===== config.mk =====
export PLATFORM = ihp-sg13g2
export DESIGN_NAME = vga_sync_gen
export DESIGN_NICKNAME = d
export VERILOG_FILES = /design/src/rtl/vga_sync_gen.sv
export SDC_FILE = /design/constraint.sdc
export NUM_CORES = 1
export LEC_CHECK = 0
export ABC_AREA = 1
export BUFFER_PORTS_ARGS = -buffer_cell sg13g2_buf_4
export CELL_PAD_IN_SITES_DETAIL_PLACEMENT = 2
export CELL_PAD_IN_SITES_GLOBAL_PLACEMENT = 2
export CORE_MARGIN = 20
export CORE_UTILIZATION = 35
export DETAILED_ROUTE_END_ITERATION = 10
export GPL_TIMING_DRIVEN = 1
export MAX_ROUTING_LAYER = Metal4
export PLACE_DENSITY_LB_ADDON = 0.1
export SLEW_MARGIN = 20
export SYNTH_ARGS = -nofsm -noshare
export SYNTH_HDL_FRONTEND = slang
export SYNTH_SLANG_ARGS = --single-unit

===== constraint.sdc =====
create_clock -name clk -period 1.5 [get_ports clk]
set_input_delay 0.075 -clock clk [delete_from_list [all_inputs] [get_ports clk]]
set_output_delay 0.075 -clock clk [all_outputs]
set_load 0.05 [all_outputs]

===== src/rtl/vga_sync_gen.sv =====
// rtl/vga_sync_gen.sv - VGA raster timing generator: pixel divider, x/y counters, registered syncs
// Define VGA_SYNC_FRAME_TICK_EN to build the frame_tick strobe; otherwise frame_tick is tied low.
module vga_sync_gen #(
  parameter int CLK_DIV = 4,
  parameter int H_DISP  = 640,
  parameter int H_FP    = 16,
  parameter int H_SYNC  = 96,
  parameter int H_BP    = 48,
  parameter int V_DISP  = 480,
  parameter int V_FP    = 10,
  parameter int V_SYNC  = 2,
  parameter int V_BP    = 33
) (
  input  logic       clk,
  input  logic       reset,
  output logic       p_tick,
  output logic [9:0] pix_x,
  output logic [9:0] pix_y,
  output logic       video_on,
  output logic       hsync,
  output logic       vsync,
  output logic       frame_tick
);

  localparam int H_TOTAL = H_DISP + H_FP + H_SYNC + H_BP;
  localparam int V_TOTAL = V_DISP + V_FP + V_SYNC + V_BP;
  localparam int DIV_W   = $clog2(CLK_DIV);

  localparam logic [DIV_W-1:0] DIV_LAST = DIV_W'(CLK_DIV - 1);
  localparam logic [9:0] H_LAST = 10'(H_TOTAL - 1);
  localparam logic [9:0] V_LAST = 10'(V_TOTAL - 1);
  localparam logic [9:0] H_VIS  = 10'(H_DISP);
  localparam logic [9:0] V_VIS  = 10'(V_DISP);
  // Sync windows use inclusive bounds so a window ending at 1023 still fits 10 bits.
  localparam logic [9:0] HS_BEG = 10'(H_DISP + H_FP);
  localparam logic [9:0] HS_END = 10'(H_DISP + H_FP + H_SYNC - 1);
  localparam logic [9:0] VS_BEG = 10'(V_DISP + V_FP);
  localparam logic [9:0] VS_END = 10'(V_DISP + V_FP + V_SYNC - 1);

  logic [DIV_W-1:0] div_q, div_d;
  logic [9:0]       x_q, x_d;
  logic [9:0]       y_q, y_d;
  logic             video_on_q, video_on_d;
  logic             hsync_q, hsync_d;
  logic             vsync_q, vsync_d;
  logic             tick;
  logic             h_wrap;
  logic             v_wrap;

  always_comb begin
    tick   = (div_q == DIV_LAST);
    div_d  = tick ? '0 : div_q + DIV_W'(1);
    h_wrap = tick && (x_q == H_LAST);
    v_wrap = h_wrap && (y_q == V_LAST);

    x_d = x_q;
    y_d = y_q;
    if (tick) begin
      x_d = h_wrap ? '0 : x_q + 10'd1;
    end
    if (h_wrap) begin
      y_d = v_wrap ? '0 : y_q + 10'd1;
    end

    // Decoded from next-state counters so the registered flags line up with pix_x/pix_y.
    video_on_d = (x_d < H_VIS) && (y_d < V_VIS);
    hsync_d    = !((x_d >= HS_BEG) && (x_d <= HS_END));
    vsync_d    = !((y_d >= VS_BEG) && (y_d <= VS_END));
  end

  always_ff @(posedge clk) begin
    if (!reset) begin
      div_q      <= '0;
      x_q        <= '0;
      y_q        <= '0;
      video_on_q <= 1'b1;
      hsync_q    <= 1'b1;
      vsync_q    <= 1'b1;
    end else begin
      div_q      <= div_d;
      x_q        <= x_d;
      y_q        <= y_d;
      video_on_q <= video_on_d;
      hsync_q    <= hsync_d;
      vsync_q    <= vsync_d;
    end
  end

  assign p_tick   = tick;
  assign pix_x    = x_q;
  assign pix_y    = y_q;
  assign video_on = video_on_q;
  assign hsync    = hsync_q;
  assign vsync    = vsync_q;

`ifdef VGA_SYNC_FRAME_TICK_EN
  logic frame_tick_q;

  always_ff @(posedge clk) begin
    if (!reset) begin
      frame_tick_q <= 1'b0;
    end else begin
      frame_tick_q <= v_wrap;
    end
  end

  assign frame_tick = frame_tick_q;
`else
  assign frame_tick = 1'b0;
`endif

endmodule

==> summary.md, run 1 <==
| Metric | Value |
|---|---|
| Root buffer cell | `buf_4` |
| GPL Wtd Cong | `0.594` |
| P&R area growth vs syn | `40.3%` |
| Antenna Cells | `0` |
| Hold Buf Count CTS | `0` |
| Cell taking the most area after synthesis | `dfrbpq_1` |
| Seq/Total Area, Yosys | `52.9%` |
| Max IR drop VDD | `3.67 mV` |
| Initial antenna violation count | `0` |
| Pre-CTS WS | `-0.149 ns` |
| GRT Overall Usage | `7.12%` |
| CP max-delay cell | `dfrbpq_2` |
| Metal2 wire length | `3230 um` |
| Cell Count, Final, Fillers Out | `242` |
| Final Max Slew Viols | `0` |
| Area of the multi-input gates | `992 um^2` |
| Fmax achieved | `0.634 GHz` |
| Worst Tran Pin Value | `0.245 ns` |
| Crit Path Max Fanout | `3` |
| Row cnt | `20` |
| DR vias/cell | `5.04` |
| Post-Syn Area per Cell | `14.9 um^2` |
| Layout fillers | `400` |
| Top post-synthesis cells by area | `dfrbpq_1, nor2_1, inv_1` |
| Avg WL per Cell | `23.8 um` |
| Share of the synthesized area in the top cell type | `52.9%` |
| Arrival @ worst endpoint | `1.67 ns` |
| Clk slew on worst S/H paths | `0.05 ns` |
| CP cell instances | `buf_2, nand2_2, nor3_2, nand3_1, nor3_2, nand3_1, buf_4, nor3_2, nand3_1, nand2_2, nand2_2, nand2_1, nor2b_2` |
| Final Hold Slack | `0.0760 ns` |
| Mapped Area | `2320 um^2` |
| Share of layout cells above drive strength 1 | `25.6%` |
| CTS H-tree lvls | `2` |
| Via Count | `1220` |
| Worst-Skew Late Latency | `0.20 ns` |
| Crit Path Class | `flip-flop to flip-flop` |
| Tap cells | `0` |
| CTS Sinks | `25` |
| Setup ws final | `-0.0777 ns` |
| Max-cap violations | `0` |
| Metal4 Routed Length | `85 um` |
| Violated checks | `negative setup slack` |
| Die footprint | `14700 um^2` |
| DR iter-0 viols | `26` |
| Setup-failing EPs final | `4` |
| Cells after Synth | `156` |
| CTS max path bufs | `2` |
| Yosys warns | `1` |
| Drt drc | `0` |
| First-pass GRT wire length | `8250 um` |
| Status | `finished, violations left` |
| Relative slew slack | `90.2%` |
| Final antenna-violating net count | `0` |
| Die height | `121 um` |
| Metal3 wire len | `2450 um` |
| Tot Pwr | `1.23 mW` |
| Pin count of the biggest net entering global routing | `8` |
| Worst path bufs/invs | `2` |
| Clock Skew | `0.00341 ns` |
| Register area | `1230 um^2` |
| Final WL | `5770 um` |
| Yosys reg bits | `25` |
| Max stage delay on crit path | `0.19 ns` |
| Cts bufs inserted | `5` |
| Vias in the first global route | `1346` |
| RSZ-0062 raised after global routing | `true` |
| Hold Path Class | `input pin to flip-flop` |
| Pwr Density | `377 nW/um^2` |
| Tmin final | `1.58 ns` |
| DRT Pass-1 Iters | `4` |
| Max-fanout violation count | `0` |
| CP endpoint kind | `flip-flop` |
| Yosys cell types | `24` |
| Die Wd | `121 um` |
| Port bufs | `25` |
| Lkg Pwr | `191 nW` |
| Period utilisation layout | `105%` |
| Kind of cell adding the most delay to the critical path | `simple AND/OR/NAND/NOR gates` |
| Placed Cells | `210` |
| Final Hold Fails | `0` |
| Layout Nets | `243` |
| Startpoint types | `flip-flop` |
| # IOs | `27` |
| Grt ovf | `0` |
| Initial Util | `37.8%` |
| Post-DP HPWL | `4020 um` |
| Worst EP required | `1.59 ns` |
| CTS tree | `built` |
| Area of the core | `6130 um^2` |
## sequential cells by signal, indices dropped and copies added, names as in the netlist
signal and count:
hsync 1, pix_y 10, div_q 2, pix_x 10, video_on 1, vsync 1
## power breakdown
group / internal, mW / total [mW] / switching (mW)
registers: 0.896 / 0.899 / 0.00331
logic: 0.0116 / 0.0429 / 0.0312
clock network: 0.129 / 0.285 / 0.155
## per-stage QoR
step	TNS [ns]	area, um^2	utilization, %
2_1_floorplan	0	2490	-
3_3_place_gp	-0.211	2890	47.2
3_5_place_dp	-0.464	2890	47.2
4_1_cts	-0.0194	3020	49.3
5_1_grt	-1.19	3250	53.0
6_report	-0.181	3250	53.0
## cell families (layout without fill, tap and decap cells)
group / count (synthesis) / count (layout) / synth area share (%)
buffers and inverters: 28 / 90 / 6.73
AOI/OAI and AO/OA: 8 / 8 / 3.13
xor gates and xnor gates: 5 / 5 / 3.13
and+or+nand+nor: 88 / 88 / 33.5
other: 2 / 26 / 0.626
DFF: 25 / 25 / 52.9
## final timing paths
check | startpoint | cells after the start | slack (ns) | endpoint
worst max-delay path | div_q[0]$_SDFF_PP0_ | 13 | -0.08 | video_on$_SDFF_PN1_
worst min-delay path | reset | 2 | 0.08 | pix_y[4]$_SDFF_PN0_
worst max register to register | div_q[0]$_SDFF_PP0_ | 13 | -0.08 | video_on$_SDFF_PN1_
worst min register to register | pix_x[1]$_SDFF_PN0_ | 2 | 0.33 | pix_x[1]$_SDFF_PN0_
## cell type report
cell class | count | share of cell area [%]
clock buffers | 5 | 2.23
clock inverters | 3 | 0.502
inverters | 26 | 4.35
multi-input cells | 101 | 30.5
flip-flops and latches | 25 | 37.9
tie cells | 26 | 5.80
repair buffers | 56 | 18.7
## synth_stat cells
cell / instances
xnor2_1: 4
dfrbpq_1: 25
nand2_2: 2
and3_1: 1
or2_1: 1
nor2b_2: 1
nand4_1: 3
nor2_2: 2
a21oi_1: 5
nor4_1: 1
and2_1: 2
o21ai_1: 3
nand3_1: 11
xor2_1: 1
buf_1: 2
nor2_1: 22
nor2b_1: 5
nand2_1: 18
nor3_2: 4
tielo: 1
nor3_1: 11
tiehi: 1
nand2b_1: 4
inv_1: 26
## metal layers
metal	track usage [%]	share of wire, %	up-vias
Metal4	0	1.5	0
Metal5	-	0	-
Metal2	12.3	56	553
Metal1	-	-	655
Metal3	8.57	42	12
## cell usage in the layout (no fill, tap or decap), drive strengths merged, types with 5 or more instances in the layout
cell type	n
dfrbpq	25
inv	29
nor3	15
a21oi	5
nor2b	6
tiehi	25
nand3	11
nor2	24
nand2	20
buf	61
## repair_timing
action | CTS | global route
endpoints found under the setup margin | 5 | 11
setup buffers | 3 | 21
gates resized for setup | 1 | 16
pin swaps | 2 | 18
Power figures use the tool's default switching activity.
==> run 2, diff against run 1 <==
--- a/config.mk
+++ b/config.mk
@@ -10,7 +10,7 @@
 export CELL_PAD_IN_SITES_DETAIL_PLACEMENT = 2
 export CELL_PAD_IN_SITES_GLOBAL_PLACEMENT = 2
 export CORE_MARGIN = 20
-export CORE_UTILIZATION = 35
+export CORE_UTILIZATION = 37
 export DETAILED_ROUTE_END_ITERATION = 10
 export GPL_TIMING_DRIVEN = 1
 export MAX_ROUTING_LAYER = Metal4
==> constraint.sdc (replaced) <==
create_clock -name clk -period 1.85 [get_ports clk]
set_input_delay 0.0925 -clock clk [delete_from_list [all_inputs] [get_ports clk]]
set_output_delay 0.0925 -clock clk [all_outputs]
set_load 0.05 [all_outputs]
==> run 2 against run 1 <==
The flow now finishes without violations. Fmax is 1.2% lower. Worst hold slack about the same. Sequential share of layout area up 3.6 points. First-iteration DRC count is 15% lower. Critical path type unchanged. Critical endpoint is now hsync$_SDFF_PN1_. Largest cell class unchanged.
==> summary.md, run 2 (synthesized netlist as in run 1, its figures left out) <==
| Metric | Value |
|---|---|
| Final antenna-violating net count | `0 (unchanged)` |
| Setup TNS | `0 ns (was -0.181 ns)` |
| Setup-failing EPs final | `0 (was 4)` |
| Cts bufs inserted | `5 (unchanged)` |
| FF-to-FF Start | `div_q[0]$_SDFF_PP0_ (unchanged)` |
| DR vias/cell | `5.22 (was 5.04)` |
| Clock Skew | `0.00281 ns (was 0.00341 ns)` |
| Relative slew slack | `90.5% (was 90.2%)` |
| Gate power share | `2.9% (was 3.5%)` |
| Max-cap violations | `0 (unchanged)` |
| Final Max Slew Viols | `0 (unchanged)` |
| Share of layout cells above drive strength 1 | `18.2% (was 25.6%)` |
| Setup Buffers After CTS | `0 (was 3)` |
| DRT Pass-1 Iters | `4 (unchanged)` |
| Tmin final | `1.60 ns (was 1.58 ns)` |
| Max stage delay on crit path | `0.23 ns (was 0.19 ns)` |
| Status | `finished clean (was finished, violations left)` |
| Pwr Density | `334 nW/um^2 (was 377 nW/um^2)` |
| Lkg Pwr | `192 nW (was 191 nW)` |
| Period utilisation layout | `86.3% (was 105%)` |
| Reg power frac | `74.0% (was 73.3%)` |
| Setup ws final | `0.254 ns (was -0.0777 ns)` |
| Psw | `0.148 mW (was 0.190 mW)` |
| P_int | `0.836 mW (was 1.04 mW)` |
| CP endpoint kind | `flip-flop (unchanged)` |
| Arrival @ worst endpoint | `1.68 ns (was 1.67 ns)` |
| Initial Util | `38.9% (was 37.8%)` |
| Final Hold Fails | `0 (unchanged)` |
| Avg WL per Cell | `24.2 um (was 23.8 um)` |
| DR iter-0 viols | `22 (was 26)` |
| Post-DP HPWL | `4390 um (was 4020 um)` |
| Worst Setup SP | `div_q[0]$_SDFF_PP0_ (unchanged)` |
| Most frequent cells in the layout | `buf_4, inv_1, dfrbpq_1, tiehi, nor2_1 (was buf_4, inv_1, buf_1)` |
| Clk slew on worst S/H paths | `0.05 ns (about the same)` |
| CP dominant cell by count | `nand3_1` |
| Die height | `119 um (was 121 um)` |
| Die Wd | `119 um (was 121 um)` |
| Drt drc | `0 (unchanged)` |
| Hold Path Class | `input pin to flip-flop (unchanged)` |
| GPL Wtd Cong | `0.590 (was 0.594)` |
| Worst EP required | `1.93 ns (was 1.59 ns)` |
| Tot Pwr | `0.984 mW (was 1.23 mW)` |
| CP cell instances | `nand3_1, nor3_2, nand3_1, nor2_2, nand3_1, nor2_1, o21ai_1, nand2b_1, nand2b_1 (was buf_2, nand2_2, nor3_2, nand3_1, nor3_2, nand3_1, buf_4, nor3_2, nand3_1, nand2_2, nand2_2, nand2_1, nor2b_2)` |
| Commonest non-fill, non-tap cell in the layout | `buf_4 (unchanged)` |
| RSZ-0062 raised after global routing | `false (was true)` |
| Hold Buf Count CTS | `0 (unchanged)` |
| GRT Overall Usage | `7.56% (was 7.12%)` |
| Final Hold Slack | `0.0759 ns (was 0.0760 ns)` |
| Layout Nets | `215 (was 243)` |
| Pin count of the biggest net entering global routing | `8 (unchanged)` |
| Fmax achieved | `0.627 GHz (was 0.634 GHz)` |
| Tap cells | `0 (unchanged)` |
| # IOs | `27 (unchanged)` |
| Max-fanout violation count | `0 (unchanged)` |
| Grt ovf | `0 (unchanged)` |
| CTS max path bufs | `2 (unchanged)` |
| Min-delay src | `reset (unchanged)` |
| CTS tree | `built (unchanged)` |
| P&R area growth vs syn | `27.3% (was 40.3%)` |
| Port bufs | `25 (unchanged)` |
| Antenna Cells | `0 (unchanged)` |
| Die footprint | `14200 um^2 (was 14700 um^2)` |
| CP max-delay cell | `dfrbpq_1 (was dfrbpq_2)` |
| Row cnt | `20 (unchanged)` |
| Crit Path Class | `flip-flop to flip-flop (unchanged)` |
| Pre-CTS WS | `0.263 ns (was -0.149 ns)` |
| Switching Fraction | `15.0% (was 15.5%)` |
| Clock network fraction of total power | `23.0% (was 23.2%)` |
| Area of the core | `5950 um^2 (was 6130 um^2)` |
| Resize count post-CTS | `0 (was 1)` |
| Worst-Skew Late Latency | `0.20 ns (about the same)` |
| Crit Path Max Fanout | `4 (was 3)` |
| Vias in the first global route | `1203 (was 1346)` |
| Root buffer cell | `buf_4 (unchanged)` |
| Post-Layout Inst Area | `2950 um^2 (was 3250 um^2)` |
| CTS Sinks | `25 (unchanged)` |
| Worst Tran Pin Value | `0.239 ns (was 0.245 ns)` |
| Startpoint types | `flip-flop (unchanged)` |
| First-pass GRT wire length | `8290 um (was 8250 um)` |
| Placed instance area | `2860 um^2 (was 2890 um^2)` |
| Max IR drop VDD | `3.18 mV (was 3.67 mV)` |
| Final WL | `5190 um (was 5770 um)` |
| CTS H-tree lvls | `2 (unchanged)` |
| Initial antenna violation count | `0 (unchanged)` |
| Via Count | `1117 (was 1220)` |
## run 2: final timing paths
path | cells past startpoint | slack (ns) | endpoint
max | 9 | 0.25 | hsync$_SDFF_PN1_
min | 2 | 0.08 | pix_y[4]$_SDFF_PN0_
max reg2reg | 9 | 0.25 | hsync$_SDFF_PN1_
min reg2reg | 1 | 0.32 | div_q[0]$_SDFF_PP0_
## run 2: per-layer routing
layer   wire (um)  global-route usage [%]
Metal5          0                       -
Metal3       1960                    7.39
Metal4         52                       0
Metal2       3180                    15.4
## run 2: final cells by class
type | count | area, um^2
Fill cell | 404 | 3000
Sequential cell | 25 | 1220
Multi-Input combinational cell | 101 | 922
Timing Repair Buffer | 28 | 385
Tie cell | 26 | 189
Inverter | 26 | 142
Clock buffer | 5 | 72.6
Clock inverter | 3 | 16.3
## run 2: power by group through the flow
stage / registers [mW] / clock network [mW] / logic [mW]
final: 0.729 / 0.227 / 0.0289
after global routing: 0.728 / 0.254 / 0.0328
after CTS: 0.728 / 0.237 / 0.0283
after detailed placement: 0.739 / 0 / 0.0281
after global placement: 0.738 / 0 / 0.0272
after floorplan: 0.740 / 0 / 0.0175
## run 2: metrics by stage
step           std cells  utilization, %
5_1_grt              214            49.6
3_5_place_dp         206            48.1
3_3_place_gp         206            48.1
2_1_floorplan        180               -
4_1_cts              214            49.6
6_report             214            49.6
## run 2: critical path, delay by kind of cell (launching register included)
| family | cells | cell delay [ns] |
|---|---|---|
| and+or+nand+nor | 8 | 1.16 |
| DFF | 1 | 0.23 |
| AOI/OAI and AO/OA | 1 | 0.10 |
==> run 3, diff against run 2 <==
--- a/config.mk
+++ b/config.mk
@@ -6,12 +6,12 @@
 export NUM_CORES = 1
 export LEC_CHECK = 0
 export ABC_AREA = 1
-export BUFFER_PORTS_ARGS = -buffer_cell sg13g2_buf_4
 export CELL_PAD_IN_SITES_DETAIL_PLACEMENT = 2
 export CELL_PAD_IN_SITES_GLOBAL_PLACEMENT = 2
 export CORE_MARGIN = 20
-export CORE_UTILIZATION = 37
+export CORE_UTILIZATION = 41
 export DETAILED_ROUTE_END_ITERATION = 10
+export DONT_BUFFER_PORTS = 1
 export GPL_TIMING_DRIVEN = 1
 export MAX_ROUTING_LAYER = Metal4
 export PLACE_DENSITY_LB_ADDON = 0.1
==> run 3 against run 2 <==
Cell area down 9.0%. Cell count fell by 6.5%. Count of clock-buffer cells in the layout did not move. Clock skew rose by 0.0029 ns. Utilization increased by 0.36 points. Worst hold slack worse by 0.066 ns. Fmax is 1.8% higher. Die area decreased by 6.5%. Largest cell class unchanged. Critical path depth is 1 higher. Setup slack improved by 0.029 ns.
==> summary.md, run 3 (synthesized netlist as in run 1, its figures left out) <==
| Metric | Value |
|---|---|
| Status | `finished clean (unchanged)` |
| Register area | `1220 um^2 (unchanged)` |
| Vias in the first global route | `1143 (was 1203)` |
| CP endpoint kind | `flip-flop (unchanged)` |
| Clk slew on worst S/H paths | `0.05 ns (about the same)` |
| Cts bufs inserted | `5 (unchanged)` |
| Final Hold Fails | `0 (unchanged)` |
| Tmin final | `1.57 ns (was 1.60 ns)` |
| Die height | `115 um (was 119 um)` |
| Drt drc | `0 (unchanged)` |
| Arrival @ worst endpoint | `1.65 ns (was 1.68 ns)` |
| DR iter-0 viols | `56 (was 22)` |
| Tap cells | `0 (unchanged)` |
| Final WL | `4800 um (was 5190 um)` |
| Setup TNS | `0 ns (unchanged)` |
| RSZ-0062 raised after global routing | `false (unchanged)` |
| GR peak layer | `Metal2 (unchanged)` |
| Max IR drop VDD | `2.88 mV (was 3.18 mV)` |
| Die footprint | `13300 um^2 (was 14200 um^2)` |
| Tot Pwr | `0.985 mW (was 0.984 mW)` |
| Area of the multi-input gates | `922 um^2 (unchanged)` |
| Setup-failing EPs final | `0 (unchanged)` |
| First-pass GRT wire length | `7740 um (was 8290 um)` |
| Die Wd | `115 um (was 119 um)` |
| Worst EP required | `1.94 ns (was 1.93 ns)` |
| FF-to-FF Start | `div_q[0]$_SDFF_PP0_ (unchanged)` |
| CTS H-tree lvls | `2 (unchanged)` |
| GR Util Metal3 | `7.95% (was 7.39%)` |
| Row cnt | `19 (was 20)` |
| Area of the core | `5380 um^2 (was 5950 um^2)` |
| CTS tree | `built (unchanged)` |
| Commonest non-fill, non-tap cell in the layout | `inv_1 (was buf_4)` |
| GRT Overall Usage | `7.67% (was 7.56%)` |
| DR vias/cell | `5.07 (was 5.22)` |
| CTS Sinks | `25 (unchanged)` |
| Crit Path Max Fanout | `4 (unchanged)` |
| DRT Pass-1 Iters | `4 (unchanged)` |
| Most frequent cells in the layout | `inv_1, dfrbpq_1, tiehi (was buf_4, inv_1, dfrbpq_1, tiehi, nor2_1)` |
| P&R area growth vs syn | `15.9% (was 27.3%)` |
| R2R depth | `10 (was 9)` |
| Fmax achieved | `0.638 GHz (was 0.627 GHz)` |
| Hold Path Class | `input pin to flip-flop (unchanged)` |
| Post-DP HPWL | `3810 um (was 4390 um)` |
| Worst-Skew Late Latency | `0.20 ns (about the same)` |
| Root buffer cell | `buf_4 (unchanged)` |
| CTS max path bufs | `2 (unchanged)` |
| Grt ovf | `0 (unchanged)` |
| Pwr Density | `367 nW/um^2 (was 334 nW/um^2)` |
| Metal4 usage | `0% (unchanged)` |
| GPL Wtd Cong | `0.594 (was 0.590)` |
| Crit Path Class | `flip-flop to flip-flop (unchanged)` |
| Share of layout cells above drive strength 1 | `7.00% (was 18.2%)` |
| Initial Util | `43.1% (was 38.9%)` |
| Flop2flop setup slack | `0.28 ns (was 0.25 ns)` |
| Final antenna-violating net count | `0 (unchanged)` |
| Reg2Reg Capture Point | `video_on$_SDFF_PN1_ (was hsync$_SDFF_PN1_)` |
| Resize count post-CTS | `0 (unchanged)` |
| Clock Skew | `0.00574 ns (was 0.00281 ns)` |
| Hold path cells | `2 (unchanged)` |
| Avg WL per Cell | `24.0 um (was 24.2 um)` |
| Max-fanout violation count | `0 (unchanged)` |
| Grt Metal2 use | `15.0% (was 15.4%)` |
| Initial antenna violation count | `0 (unchanged)` |
| Hold EP | `pix_y[1]$_SDFF_PN0_ (was pix_y[4]$_SDFF_PN0_)` |
| Min-delay src | `reset (unchanged)` |
| # IOs | `27 (unchanged)` |
| Layout Nets | `201 (was 215)` |
| Pin count of the biggest net entering global routing | `8 (unchanged)` |
| Worst Tran Pin Value | `0.324 ns (was 0.239 ns)` |
| Final Max Slew Viols | `0 (unchanged)` |
| Period utilisation layout | `84.7% (was 86.3%)` |
| Layout fillers | `378 (was 404)` |
| Via Count | `1014 (was 1117)` |
| Relative slew slack | `87.1% (was 90.5%)` |
| Lkg Pwr | `168 nW (was 192 nW)` |
| Startpoint types | `flip-flop (unchanged)` |
| Max-cap violations | `0 (unchanged)` |
| Port bufs | `0 (was 25)` |
| Antenna Cells | `0 (unchanged)` |
## run 3: cell type report
| class | count | share of cell area [%] |
|---|---|---|
| Inverter | 26 | 5.27 |
| Multi-Input combinational cell | 101 | 34.3 |
| Timing Repair Buffer | 14 | 4.46 |
| Clock buffer | 5 | 2.70 |
| Sequential cell | 25 | 45.6 |
| Clock inverter | 3 | 0.608 |
| Tie cell | 26 | 7.03 |
## run 3: power breakdown
group | switching, mW | internal (mW) | total [mW]
Sequential | 0.00315 | 0.725 | 0.728
Combinational | 0.0213 | 0.00561 | 0.0269
Clock | 0.125 | 0.105 | 0.230
## run 3: timing repair
item	CTS	global route
endpoints found under the hold margin	5	0
hold buffers	2	0
setup buffers	0	0
## run 3: critical path, stage by stage (launching register included)
cell	delay, ns
dfrbpq_1	0.22
nand3_1	0.14
nor3_2	0.15
nand3_1	0.19
nor2_2	0.12
nand3_1	0.18
a21oi_1	0.17
nand3_1	0.11
nand2_1	0.05
nand2_1	0.05
nor2b_1	0.07
## run 3: metrics by stage
| stage | instance area [um^2] | setup slack, ns | hold slack, ns | util, % | instances |
|---|---|---|---|---|---|
| 2_1_floorplan | 2490 | 0.318 | 0.270 | - | 180 |
| 3_3_place_gp | 2560 | 0.341 | 0.196 | 47.7 | 190 |
| 3_5_place_dp | 2560 | 0.294 | 0.199 | 47.7 | 190 |
| 4_1_cts | 2690 | 0.273 | 0.00770 | 49.9 | 200 |
| 5_1_grt | 2690 | 0.0920 | 0.0178 | 49.9 | 200 |
| 6_report | 2690 | 0.283 | 0.00985 | 49.9 | 200 |
## run 3: per-layer routing
layer	wire [um]	vias to the layer above
Metal1	-	569
Metal2	2840	438
Metal3	1910	7
Metal4	59	0
Metal5	0	-
## run 3: worst max path at each step
stage                              from                   to  slack (ns)
floorplan           pix_x[1]$_SDFF_PN0_     vsync$_SDFF_PN1_        0.32
detailed placement  div_q[0]$_SDFF_PP0_  video_on$_SDFF_PN1_        0.29
finish              div_q[0]$_SDFF_PP0_  video_on$_SDFF_PN1_        0.28
CTS                 div_q[0]$_SDFF_PP0_  video_on$_SDFF_PN1_        0.27
global route        div_q[0]$_SDFF_PP0_  pix_y[8]$_SDFF_PN0_        0.09
global placement    div_q[0]$_SDFF_PP0_  video_on$_SDFF_PN1_        0.34
